===== src/rtl/regbank_reader_pkg.sv =====
// Shared definitions for the register bank read path: bank geometry, default width and FSM state encodings.
package regbank_reader_pkg;

  localparam int REG_IDX_W = 3;
  localparam int NUM_REGS  = 8;
  localparam int DEF_WIDTH = 8;

  localparam logic [REG_IDX_W-1:0] LAST_IDX = 3'd7;

  typedef enum logic {
    ST_IDLE = 1'b0,
    ST_DUMP = 1'b1
  } state_t;

  function automatic logic is_last_beat(input logic [REG_IDX_W-1:0] idx);
    return (idx == LAST_IDX);
  endfunction

endpackage


===== src/rtl/regbank_reader_regsel8.sv =====
// Combinational 8:1 register select with optional forwarding of a same-edge bank write.
module regbank_reader_regsel8
  import regbank_reader_pkg::*;
#(
  parameter int WIDTH  = DEF_WIDTH,
  parameter bit BYPASS = 1'b1
) (
  input  logic [WIDTH-1:0]     r0,
  input  logic [WIDTH-1:0]     r1,
  input  logic [WIDTH-1:0]     r2,
  input  logic [WIDTH-1:0]     r3,
  input  logic [WIDTH-1:0]     r4,
  input  logic [WIDTH-1:0]     r5,
  input  logic [WIDTH-1:0]     r6,
  input  logic [WIDTH-1:0]     r7,
  input  logic [WIDTH-1:0]     wdata,
  input  logic [REG_IDX_W-1:0] wsel,
  input  logic                 we,
  input  logic [REG_IDX_W-1:0] sel,
  output logic [WIDTH-1:0]     dout
);

  // Forwarding makes the result equal to what the bank holds after the coming edge.
  always_comb begin
    dout = r0;
    if (BYPASS && we && (wsel == sel)) begin
      dout = wdata;
    end else begin
      case (sel)
        3'd0:    dout = r0;
        3'd1:    dout = r1;
        3'd2:    dout = r2;
        3'd3:    dout = r3;
        3'd4:    dout = r4;
        3'd5:    dout = r5;
        3'd6:    dout = r6;
        3'd7:    dout = r7;
        default: dout = r0;
      endcase
    end
  end

endmodule


===== src/rtl/regbank_reader.sv =====
// Read-side companion of the 8x8 register bank: operand pair reads and 8-beat debug dumps through one
// registered response slot. State changes on the falling clock edge to line up with the bank.
module regbank_reader
  import regbank_reader_pkg::*;
#(
  parameter int WIDTH  = DEF_WIDTH,
  parameter bit BYPASS = 1'b1
) (
  input  logic                 CLK,
  input  logic                 RST_N,
  input  logic [WIDTH-1:0]     R0,
  input  logic [WIDTH-1:0]     R1,
  input  logic [WIDTH-1:0]     R2,
  input  logic [WIDTH-1:0]     R3,
  input  logic [WIDTH-1:0]     R4,
  input  logic [WIDTH-1:0]     R5,
  input  logic [WIDTH-1:0]     R6,
  input  logic [WIDTH-1:0]     R7,
  input  logic [WIDTH-1:0]     WDATA,
  input  logic [REG_IDX_W-1:0] WSEL,
  input  logic                 WE,
  input  logic                 REQ_VALID,
  output logic                 REQ_READY,
  input  logic                 REQ_DUMP,
  input  logic [REG_IDX_W-1:0] SELA,
  input  logic [REG_IDX_W-1:0] SELB,
  output logic                 RSP_VALID,
  input  logic                 RSP_READY,
  output logic [WIDTH-1:0]     RSP_A,
  output logic [WIDTH-1:0]     RSP_B,
  output logic [REG_IDX_W-1:0] RSP_IDX,
  output logic                 RSP_LAST,
  output logic                 BUSY
);

  state_t                 state_r, state_nxt_s;
  logic [REG_IDX_W-1:0]   cnt_r, cnt_nxt_s;
  logic                   rsp_valid_r, rsp_valid_nxt_s;
  logic [WIDTH-1:0]       rsp_a_r, rsp_a_nxt_s;
  logic [WIDTH-1:0]       rsp_b_r, rsp_b_nxt_s;
  logic [REG_IDX_W-1:0]   rsp_idx_r, rsp_idx_nxt_s;
  logic                   rsp_last_r, rsp_last_nxt_s;
  logic [REG_IDX_W-1:0]   sel_a_s;
  logic [WIDTH-1:0]       rd_a_s, rd_b_s;
  logic                   slot_free_s;
  logic                   load_s;

  // Port A index: dump counter while dumping, beat 0 on a dump accept, SELA otherwise.
  always_comb begin
    sel_a_s = SELA;
    if (state_r == ST_DUMP) begin
      sel_a_s = cnt_r;
    end else if (REQ_DUMP) begin
      sel_a_s = 3'd0;
    end else begin
      sel_a_s = SELA;
    end
  end

  regbank_reader_regsel8 #(.WIDTH(WIDTH), .BYPASS(BYPASS)) u_sel_a (
    .r0(R0), .r1(R1), .r2(R2), .r3(R3), .r4(R4), .r5(R5), .r6(R6), .r7(R7),
    .wdata(WDATA), .wsel(WSEL), .we(WE), .sel(sel_a_s), .dout(rd_a_s)
  );

  regbank_reader_regsel8 #(.WIDTH(WIDTH), .BYPASS(BYPASS)) u_sel_b (
    .r0(R0), .r1(R1), .r2(R2), .r3(R3), .r4(R4), .r5(R5), .r6(R6), .r7(R7),
    .wdata(WDATA), .wsel(WSEL), .we(WE), .sel(SELB), .dout(rd_b_s)
  );

  assign slot_free_s = !rsp_valid_r || RSP_READY;
  assign REQ_READY   = RST_N && (state_r == ST_IDLE) && slot_free_s;
  assign BUSY        = RST_N && (state_r == ST_DUMP);
  assign RSP_VALID   = rsp_valid_r;
  assign RSP_A       = rsp_a_r;
  assign RSP_B       = rsp_b_r;
  assign RSP_IDX     = rsp_idx_r;
  assign RSP_LAST    = rsp_last_r;

  // Next-state, dump sequencing and response slot loading.
  always_comb begin
    state_nxt_s    = state_r;
    cnt_nxt_s      = cnt_r;
    load_s         = 1'b0;
    rsp_a_nxt_s    = rsp_a_r;
    rsp_b_nxt_s    = rsp_b_r;
    rsp_idx_nxt_s  = rsp_idx_r;
    rsp_last_nxt_s = rsp_last_r;
    case (state_r)
      ST_IDLE: begin
        if (REQ_VALID && slot_free_s) begin
          load_s      = 1'b1;
          rsp_a_nxt_s = rd_a_s;
          if (REQ_DUMP) begin
            rsp_b_nxt_s    = '0;
            rsp_idx_nxt_s  = 3'd0;
            rsp_last_nxt_s = 1'b0;
            cnt_nxt_s      = 3'd1;
            state_nxt_s    = ST_DUMP;
          end else begin
            rsp_b_nxt_s    = rd_b_s;
            rsp_idx_nxt_s  = SELA;
            rsp_last_nxt_s = 1'b1;
          end
        end else begin
          load_s = 1'b0;
        end
      end
      ST_DUMP: begin
        if (slot_free_s) begin
          load_s         = 1'b1;
          rsp_a_nxt_s    = rd_a_s;
          rsp_b_nxt_s    = '0;
          rsp_idx_nxt_s  = cnt_r;
          rsp_last_nxt_s = is_last_beat(cnt_r);
          cnt_nxt_s      = cnt_r + 3'd1;
          if (is_last_beat(cnt_r)) begin
            state_nxt_s = ST_IDLE;
          end else begin
            state_nxt_s = ST_DUMP;
          end
        end else begin
          load_s = 1'b0;
        end
      end
      default: begin
        state_nxt_s = ST_IDLE;
        cnt_nxt_s   = 3'd0;
      end
    endcase
    // A load on the same edge as a pop keeps the slot valid with no bubble.
    if (load_s) begin
      rsp_valid_nxt_s = 1'b1;
    end else if (RSP_READY) begin
      rsp_valid_nxt_s = 1'b0;
    end else begin
      rsp_valid_nxt_s = rsp_valid_r;
    end
  end

  // State and response slot registers, falling edge with synchronous reset.
  always_ff @(negedge CLK) begin
    if (!RST_N) begin
      state_r     <= ST_IDLE;
      cnt_r       <= 3'd0;
      rsp_valid_r <= 1'b0;
      rsp_a_r     <= '0;
      rsp_b_r     <= '0;
      rsp_idx_r   <= 3'd0;
      rsp_last_r  <= 1'b0;
    end else begin
      state_r     <= state_nxt_s;
      cnt_r       <= cnt_nxt_s;
      rsp_valid_r <= rsp_valid_nxt_s;
      rsp_a_r     <= rsp_a_nxt_s;
      rsp_b_r     <= rsp_b_nxt_s;
      rsp_idx_r   <= rsp_idx_nxt_s;
      rsp_last_r  <= rsp_last_nxt_s;
    end
  end

endmodule


===== config.mk =====
export PLATFORM = ihp-sg13g2
export DESIGN_NAME = regbank_reader
export DESIGN_NICKNAME = d
export VERILOG_FILES = /design/src/rtl/regbank_reader_pkg.sv /design/src/rtl/regbank_reader_regsel8.sv /design/src/rtl/regbank_reader.sv
export SDC_FILE = /design/constraint.sdc
export NUM_CORES = 1
export LEC_CHECK = 0
export ABC_AREA = 1
export BUFFER_PORTS_ARGS = -buffer_cell sg13g2_buf_1
export CORE_ASPECT_RATIO = 2
export CORE_MARGIN = 22
export CORE_UTILIZATION = 50
export DETAILED_ROUTE_END_ITERATION = 16
export GPL_TIMING_DRIVEN = 0
export PLACE_DENSITY = 0.81
export SETUP_SLACK_MARGIN = 0.15
export SYNTH_ARGS = -nofsm -noshare
export SYNTH_HDL_FRONTEND = slang
export SYNTH_SLANG_ARGS = --single-unit

===== constraint.sdc =====
create_clock -name CLK -period 2.1 [get_ports CLK]
set_input_delay 0.315 -clock CLK [delete_from_list [all_inputs] [get_ports CLK]]
set_output_delay 0.315 -clock CLK [all_outputs]
set_load 0.03 [all_outputs]

# Word-level counts from Yosys, hierarchy flattened
# Cells that the tools add are included.
[classes] add_sub_neg=1 bitwise=1 eq_ne=20 multipliers=0 n_div=0 shifts=0 n_mux=34 n_reduce_logical=13 order_cmp=0
[ops] operator="$pmux 8 s8" count=2
[ops] operator="$mux 8" count=7
[ops] operator="$pmux 8 s2" count=2
[ops] operator="$eq 3x3->1 const B" count=9
[ops] operator="$mux 3" count=7
[ops] operator="$eq 3x2->1 const B" count=4
[ops] operator="$pmux 3 s2" count=2
[ops] operator="$mux 1" count=11
[ops] operator="$eq 3x1->1 const B" count=2
[ops] operator="$eq 3x3->1" count=2
[ops] operator="$logic_and 1x1->1" count=6
[ops] operator="$logic_not 3->1" count=2
[ops] operator="$pmux 1 s2" count=3
[ops] operator="$ne 2x1->1 const B" count=2
[ops] operator="$add 3x1->3 const B" count=1
[ops] operator="$reduce_and 3->1" count=1
[ops] operator="$ne 2x2->1 const B" count=1
[ops] operator="$reduce_and 2->1" count=1
[ops] operator="$reduce_bool 2->1" count=1
[ops] operator="$logic_not 1->1" count=1
[ops] operator="$logic_or 1x1->1" count=1
[ops] operator="$not 1->1" count=1
[word_totals] rom_bits=0 mem_bits_rw=0 memories=0 latchBits=0 elab_cells=76 regBits=25

# Logic depth before layout (Yosys ltp)
# Gate-level depths: netlist (run 1).
[depth] ltp_word=7 ltp_mapped=12

# Cells and area by module
# From an unflattened synthesis (run 1), not the netlist that was laid out.
[unflattened] hier_cells=479 area_unflattened_um2=5087.5
[by_module_without_submodules] module="regbank_reader_regsel8" seq_area_each_um2=0.0 instances=2 cells_per_inst=170 area_per_inst_um2=1388.0
[by_module_without_submodules] module="regbank_reader" seq_area_each_um2=1224.7 instances=1 cells_per_inst=139 area_per_inst_um2=2311.5

==> metrics.log, run 1 <==
[metrics] outcome: finished, violations left
[metrics] violations in the final reports: negative setup slack
[metrics] number of library cell types mapped by synthesis: 27
[metrics] global-route congestion overflow total: 0
[metrics] relative contribution of combinational cells to total power: 31.4%
[metrics] clock root cell: buf_4
[metrics] kind of cell adding the most delay to the critical path: simple AND/OR/NAND/NOR gates
[metrics] worst path cell trace: buf_16, nor2_2, a21oi_2, nor2_2, buf_8, buf_4, nand3_1, nand2_1, nor2_1, nand3_1, nand2_2, a21oi_2
[metrics] data required time of the worst path: 1.14 ns
[metrics] detailed-route DRC error count: 0
[metrics] router iterations before antenna repair: 5
[metrics] hpwl dp: 12,000 um
[metrics] synth-to-layout area growth: 58.5%
[metrics] worst slew slack as a fraction of its limit: 90.9%
[metrics] overall die height: 176 um
[metrics] Hold Startpoint: RSP_B[5]
[metrics] clock tree from TritonCTS: built
[metrics] Slowest-stage cell, CP: nor2_2
[metrics] number of standard-cell rows in the floorplan: 34
[metrics] peak supply drop: 1.31 mV
[metrics] RePlAce Congestion: 0.570
[metrics] leak pwr: 156 nW
[metrics] max-fanout violation count: 0
[metrics] R2R setup slack: 0.54 ns
[metrics] CTS Hold Buffers Added: 0
[metrics] post-layout utilization of the core: 81.6%
[metrics] Setup Viol. Count Final: 11
[metrics] final net count: 688
[metrics] Slew @ Worst Pin: 0.228 ns
[metrics] starting density of the core: 51.5%
[metrics] cell area power density: 217 mW/mm2
[metrics] Setup crit start kind: primary input
[metrics] Port Buffers: 105
[metrics] wire length of the first global-routing pass: 23,700 um
[metrics] Die Wd: 110 um
[metrics] Longest Clk Path Bufs: 2
[metrics] number of buffer and inverter stages on the critical path: 3
[metrics] tap cell instance count: 0
[metrics] Total Neg Setup Slack: -2.62 ns
[metrics] Metal2 routed wirelength after detailed routing: 8400 um
[metrics] post-route worst setup slack: -0.313 ns
[metrics] die footprint: 0.0193 mm2
[metrics] cell internal power dissipation: 1.02 mW
[metrics] sequential share of power: 46.9%
[metrics] final slew viol count: 0
[metrics] count of warnings emitted by yosys: 1
[metrics] initial antenna violation count: 0
[metrics] largest area contributor in the netlist: dfrbpq_1
[metrics] setup repair after global routing missed its margin: yes
[metrics] DR WL/cell: 27.9 um
[metrics] Critical Setup Path Class: primary input to flop
[metrics] sequential share of the synthesized area: 28.2%
[metrics] number of buffers created by CTS: 5
[metrics] area of the mapped netlist: 0.00435 mm2
[metrics] end point of the worst hold path: RSP_B[5]
[metrics] NetSw: 473 uW
[metrics] Iter 0 DRT Violations: 389
[metrics] Clock power frac: 21.6%
[metrics] FF-to-FF Start: state_r
[metrics] routed wire length on Metal4: 2510 um
[metrics] most area-consuming cells after synthesis: dfrbpq_1, nand3_1, nand2_1, a21oi_1, a22oi_1
[metrics] PnR Total Power: 1.50 mW
[metrics] fraction of final layout cells with drive strength greater than 1: 23.1%
[metrics] number of antenna repair diodes: 0
[metrics] I/O pins: 110
[metrics] clock-pin transition on the worst setup and hold timing paths: 0.03 ns
[metrics] maximum single-stage delay on the critical path: 0.18 ns
[metrics] area share of the largest cell type after synthesis: 28.2%
[metrics] max-capacitance violation count: 0
[metrics] worst-skew pair later-pin latency: 0.22 ns
[metrics] Arr. time, crit path: 1.45 ns
[metrics] cell depth of the worst min-delay path: 2
[metrics] endpoint of the most critical register-to-register path: RSP_A[5]
[metrics] gr usage total: 11.3%
[metrics] number of sinks driven by the clock tree: 25
[metrics] total via count after detailed routing: 3,843
[metrics] start point of the critical path: REQ_DUMP
[metrics] placeable core region: 0.00845 mm2
[metrics] pin count of the biggest net entering global routing: 9
[metrics] most frequently used flop master after synthesis: dfrbpq_1
[metrics] via count of the first global-routing pass: 3,506
[metrics] Sw Ratio: 31.6%
[metrics] critical-path maximum fanout: 8
[metrics] Setup crit end kind: flop
[metrics] register bit total from synthesis: 25
[metrics] Gate Count Post-Synth: 384
[metrics] largest clock skew in the final design: 0.0218 ns
[metrics] amount of wire on Metal3 after detailed routing: 5870 um
[metrics] per-instance average area after synthesis: 11.3 um2
[metrics] overall routed net length: 16,800 um
[metrics] final hold violation count: 0
[metrics] CTS H-Tree Depth: 2
[metrics] worst hold path type: flop to flop
[metrics] residual antenna-violating net count after detailed routing: 0
[metrics] post-detailed-route via-to-cell ratio: 6.38
[metrics] Worst Hold Margin: 0.302 ns
[metrics] r2r worst-path depth: 13
## final cells by class
class	count	area (um2)
multi-input cells	308	2940
repair buffers	162	1700
fillers	370	1560
flip-flops and latches	25	1230
plain buffers	21	406
inverters	28	212
tie cells	25	181
clock inverters	28	152
clock buffers	5	72.6
## worst min-delay path, cell delays in order, from the launching register on
cell and delay, ns:
dfrbpq_1 0.18, nand2_1 0.04, a21oi_1 0.05
## what timing repair did
action | CTS | global route
endpoints found under the setup margin | 22 | 37
setup buffers | 24 | 17
pin swaps | 37 | 28
gates resized for setup | 63 | 66
## synth_stat cells, types with 2 or more instances
cell type	instances
nor4_1	2
nor3_2	3
nor3_1	6
nand2_1	88
a21oi_1	46
inv_1	28
xnor2_1	4
o21ai_1	12
nor2_1	22
nor2_2	6
buf_2	8
nand3_1	83
nor2b_1	2
nand4_1	3
buf_1	9
buf_8	4
dfrbpq_1	25
a22oi_1	24
## power by group through the flow
| stage | Clock [mW] | Sequential [mW] | Combinational, mW |
|---|---|---|---|
| after floorplan | 0.0527 | 0.732 | 0.189 |
| after global placement | 0.0527 | 0.704 | 0.332 |
| after detailed placement | 0.0527 | 0.706 | 0.346 |
| after CTS | 0.312 | 0.701 | 0.407 |
| after global routing | 0.365 | 0.704 | 0.506 |
| final | 0.324 | 0.702 | 0.471 |
## per-layer routing
layer / up-vias / GRT usage [%] / part of all wire, %
Metal5: - / 0 / 0.13
Metal4: 7 / 1.91 / 15
Metal3: 354 / 13.9 / 35
Metal2: 1717 / 32.2 / 50
Metal1: 1765 / - / -
## metrics by stage
| stage | cells | instance area [um2] | setup slack (ns) |
|---|---|---|---|
| 5_1_grt | 602 | 6890 | -0.409 |
| 3_5_place_dp | 529 | 5580 | -0.747 |
| 3_3_place_gp | 513 | 5470 | -0.528 |
| 2_1_floorplan | 408 | 4710 | -0.160 |
| 4_1_cts | 585 | 6460 | -0.240 |
| 6_report | 602 | 6890 | -0.313 |
## how the worst max path moves through the flow
stage,end,slack [ns],cells after the start
floorplan,RSP_A[1],-0.16,10
detailed placement,RSP_A[5],-0.75,12
CTS,RSP_A[5],-0.24,11
global placement,RSP_A[5],-0.53,11
finish,RSP_A[5],-0.31,12
global route,RSP_A[5],-0.41,12
## kinds of logic (layout without fill, tap and decap cells)
kind of cell / Yosys count / count (layout) / synth area share [%]
and+or+nand+nor: 220 / 220 / 42.6
AOI/OAI and AO/OA: 84 / 84 / 18.8
buffers and inverters: 50 / 244 / 9.01
DFF: 25 / 25 / 28.2
xor gates and xnor gates: 4 / 4 / 1.34
other: 1 / 25 / 0.167
## layout by cell type, fill, tap and decap left out, types with 2 or more instances in the layout
cell        n
nor2_2      7
nor2_1     21
o21ai_1    12
inv_4       2
xnor2_1     4
nand3_1    83
nand4_1     3
a21oi_1    25
tiehi      25
inv_8       3
buf_2      29
inv_1      45
nand2_2    16
buf_4      14
inv_2       6
dfrbpq_1   24
nor2b_2     2
a22oi_1    24
nand2_1    72
buf_1     115
buf_16      8
nor3_2      6
nor3_1      3
buf_8      22
a21oi_2    22
## flip-flops by register name (all words and copies together) (netlist names)
signal     count
RSP_A          8
RSP_B          8
RSP_IDX        3
RSP_LAST       1
RSP_VALID      1
cnt_r          3
state_r        1
Power figures use the tool's default switching activity.
==> run 2, diff against run 1 <==
Settings changed: PLACE_DENSITY 0.81 to 0.85.
==> metrics.log, run 2 (synthesized netlist as in run 1, its figures left out) <==
[metrics] Critical Setup Path Class: primary input to flop
[metrics] final net count: 699 (+1.6%)
[metrics] overall routed net length: 17,400 um (+3.5%)
[metrics] Slowest-stage cell, CP: nor2_2
[metrics] CTS H-Tree Depth: 2 (unchanged)
[metrics] placeable core region: 0.00845 mm2 (unchanged)
[metrics] largest clock skew in the final design: 0.0240 ns (+0.00225 ns)
[metrics] routed wire length on Metal4: 2640 um (+5.3%)
[metrics] gr usage total: 11.3% (+0.043 points)
[metrics] worst-skew pair later-pin latency: 0.22 ns (about the same)
[metrics] residual antenna-violating net count after detailed routing: 0 (unchanged)
[metrics] Worst Hold Margin: 0.299 ns (-0.00235 ns)
[metrics] Longest Clk Path Bufs: 2 (unchanged)
[metrics] DR WL/cell: 28.3 um (+1.6%)
[metrics] Critical path destination: RSP_A[6]
[metrics] detailed-route DRC error count: 0 (unchanged)
[metrics] clock tree from TritonCTS: built
[metrics] fraction of final layout cells with drive strength greater than 1: 23.5% (+0.40 points)
[metrics] final hold violation count: 0 (unchanged)
[metrics] data required time of the worst path: 1.13 ns (about the same)
[metrics] CTS Hold Buffers Added: 0 (unchanged)
[metrics] via count of the first global-routing pass: 3,568 (+1.8%)
[metrics] R2R setup slack: 0.60 ns (+0.06 ns)
[metrics] kind of cell adding the most delay to the critical path: simple AND/OR/NAND/NOR gates
[metrics] number of standard-cell rows in the floorplan: 34 (unchanged)
[metrics] Total Neg Setup Slack: -1.85 ns (+0.765 ns)
[metrics] peak supply drop: 1.81 mV (+38%)
[metrics] cell area power density: 215 mW/mm2 (-1.0%)
[metrics] maximum single-stage delay on the critical path: 0.13 ns (-0.05 ns)
[metrics] most frequent standard cell in the layout excluding fill and tap cells: buf_1
[metrics] number of buffer and inverter stages on the critical path: 4 (+1)
[metrics] starting density of the core: 51.5% (unchanged)
[metrics] most used cells in the layout excluding fill and tap cells: buf_1, nand3_1, nand2_1
[metrics] worst hold path type: flop to flop
[metrics] Setup crit start kind: primary input
[metrics] Setup Viol. Count Final: 10 (-1)
[metrics] cell with the most instances on the worst path: nor2_2
[metrics] amount of wire on Metal3 after detailed routing: 6000 um (+2.2%)
[metrics] number of antenna repair diodes: 0 (unchanged)
[metrics] PnR Total Power: 1.53 mW (+2.4%)
[metrics] worst path cell trace: buf_16, nor2_2, buf_2, a21oi_2, nor2_2, buf_8, buf_1, nand3_1, nand2_1, nor2_2, nand3_1, nand2_1, a21oi_1
[metrics] Port Buffers: 105 (unchanged)
[metrics] post-route worst setup slack: -0.269 ns (+0.0449 ns)
[metrics] FF-to-FF Start: state_r
[metrics] critical-path maximum fanout: 5 (-3)
[metrics] setup repair after global routing missed its margin: yes
[metrics] post-detailed-route via-to-cell ratio: 6.42 (+0.61%)
[metrics] r2r worst-path depth: 14 (+1)
[metrics] leak pwr: 156 nW (+0.23%)
[metrics] Die Wd: 110 um (unchanged)
[metrics] clock root cell: buf_4
[metrics] start point of the critical path: REQ_DUMP
[metrics] final slew viol count: 0 (unchanged)
[metrics] total via count after detailed routing: 3,937 (+2.4%)
[metrics] synth-to-layout area growth: 64.0%
[metrics] RePlAce Congestion: 0.551 (-3.2%)
[metrics] max-capacitance violation count: 0 (unchanged)
[metrics] outcome: finished, violations left
[metrics] router iterations before antenna repair: 5 (unchanged)
[metrics] Arr. time, crit path: 1.39 ns (-0.06 ns)
[metrics] Iter 0 DRT Violations: 446 (+15%)
[metrics] hpwl dp: 11,900 um (-1.5%)
[metrics] tap cell instance count: 0 (unchanged)
[metrics] number of sinks driven by the clock tree: 25 (unchanged)
[metrics] overall die height: 176 um (unchanged)
[metrics] Metal2 routed wirelength after detailed routing: 8720 um (+3.8%)
[metrics] violations in the final reports: negative setup slack
[metrics] global-route congestion overflow total: 0 (unchanged)
[metrics] initial antenna violation count: 0 (unchanged)
[metrics] endpoint of the most critical register-to-register path: RSP_A[6]
[metrics] die footprint: 0.0193 mm2 (unchanged)
[metrics] Setup crit end kind: flop
[metrics] Slew @ Worst Pin: 0.177 ns (-0.0506 ns)
[metrics] pin count of the biggest net entering global routing: 9 (unchanged)
[metrics] I/O pins: 110 (unchanged)
[metrics] highest metal layer with signal wires: Metal5
[metrics] max-fanout violation count: 0 (unchanged)
[metrics] number of buffers created by CTS: 5 (unchanged)
[metrics] worst slew slack as a fraction of its limit: 92.9% (+2.0 points)
[metrics] wire length of the first global-routing pass: 23,800 um (+0.70%)
[metrics] clock-pin transition on the worst setup and hold timing paths: 0.03 ns (about the same)
[metrics] CP Depth: 13 (+1)
## run 2: cell types whose count changed in the layout (fill, tap and decap cells not counted), moves of 7 or more
| cell | change |
|---|---|
| nor2_2 | +8 |
| buf_8 | +9 |
| buf_2 | -7 |
| nor2_1 | -8 |
| buf_1 | +10 |
## run 2: what timing repair did
| item | CTS | global route |
|---|---|---|
| setup endpoints to repair | 22 | 24 |
| setup buffers | 32 | 20 |
| resized for setup | 93 | 42 |
| pin swaps | 39 | 42 |
## run 2: worst register-to-register path: stages, from the launching register on
cell and delay (ns):
dfrbpq_2 0.19, buf_8 0.08, buf_16 0.07, nor2_2 0.11, buf_2 0.12, a21oi_2 0.09
nor2_2 0.13, buf_8 0.11, buf_1 0.09, nand3_1 0.08, nand2_1 0.06, nor2_2 0.04
nand3_1 0.06, nand2_1 0.08, a21oi_1 0.07
## run 2: how the worst min path moves through the flow
stage	start	cells past startpoint	to	slack, ns
after floorplan	cnt_r[1]	2	cnt_r[1]	0.28
after global placement	RSP_A[3]	2	RSP_A[3]	0.29
after detailed placement	RSP_A[2]	2	RSP_A[2]	0.30
after CTS	RSP_B[3]	2	RSP_B[3]	0.30
after global routing	RSP_B[4]	2	RSP_B[4]	0.32
final	RSP_A[5]	2	RSP_A[5]	0.30
## run 2: cell type report
| class | instances | area (um2) |
|---|---|---|
| multi-input cells | 308 | 2940 |
| clock inverters | 28 | 152 |
| clock buffers | 5 | 72.6 |
| flip-flops and latches | 25 | 1230 |
| fillers | 318 | 1320 |
| plain buffers | 21 | 435 |
| tie cells | 25 | 181 |
| inverters | 28 | 216 |
| repair buffers | 173 | 1910 |
## run 2: through the flow
step                      instance area, um2  instances  setup WS [ns]  utilization (%)
after detailed placement                5580        529         -0.721             66.1
after floorplan                         4710        408         -0.160                -
after global routing                    7130        613         -0.332             84.4
final                                   7130        613         -0.269             84.4
after CTS                               6710        593         -0.249             79.4
after global placement                  5470        513         -0.471             64.7
## run 2: per-layer routing
layer | vias to the layer above | track usage (%)
Metal1 | 1784 | -
Metal2 | 1755 | 32.5
Metal3 | 392 | 13.9
Metal4 | 6 | 1.84
Metal5 | - | 0
## run 2: power breakdown
part | internal, mW | switching, mW
clock | 0.130 | 0.206
combinational | 0.224 | 0.272
sequential | 0.689 | 0.0123
total | 1.04 | 0.490
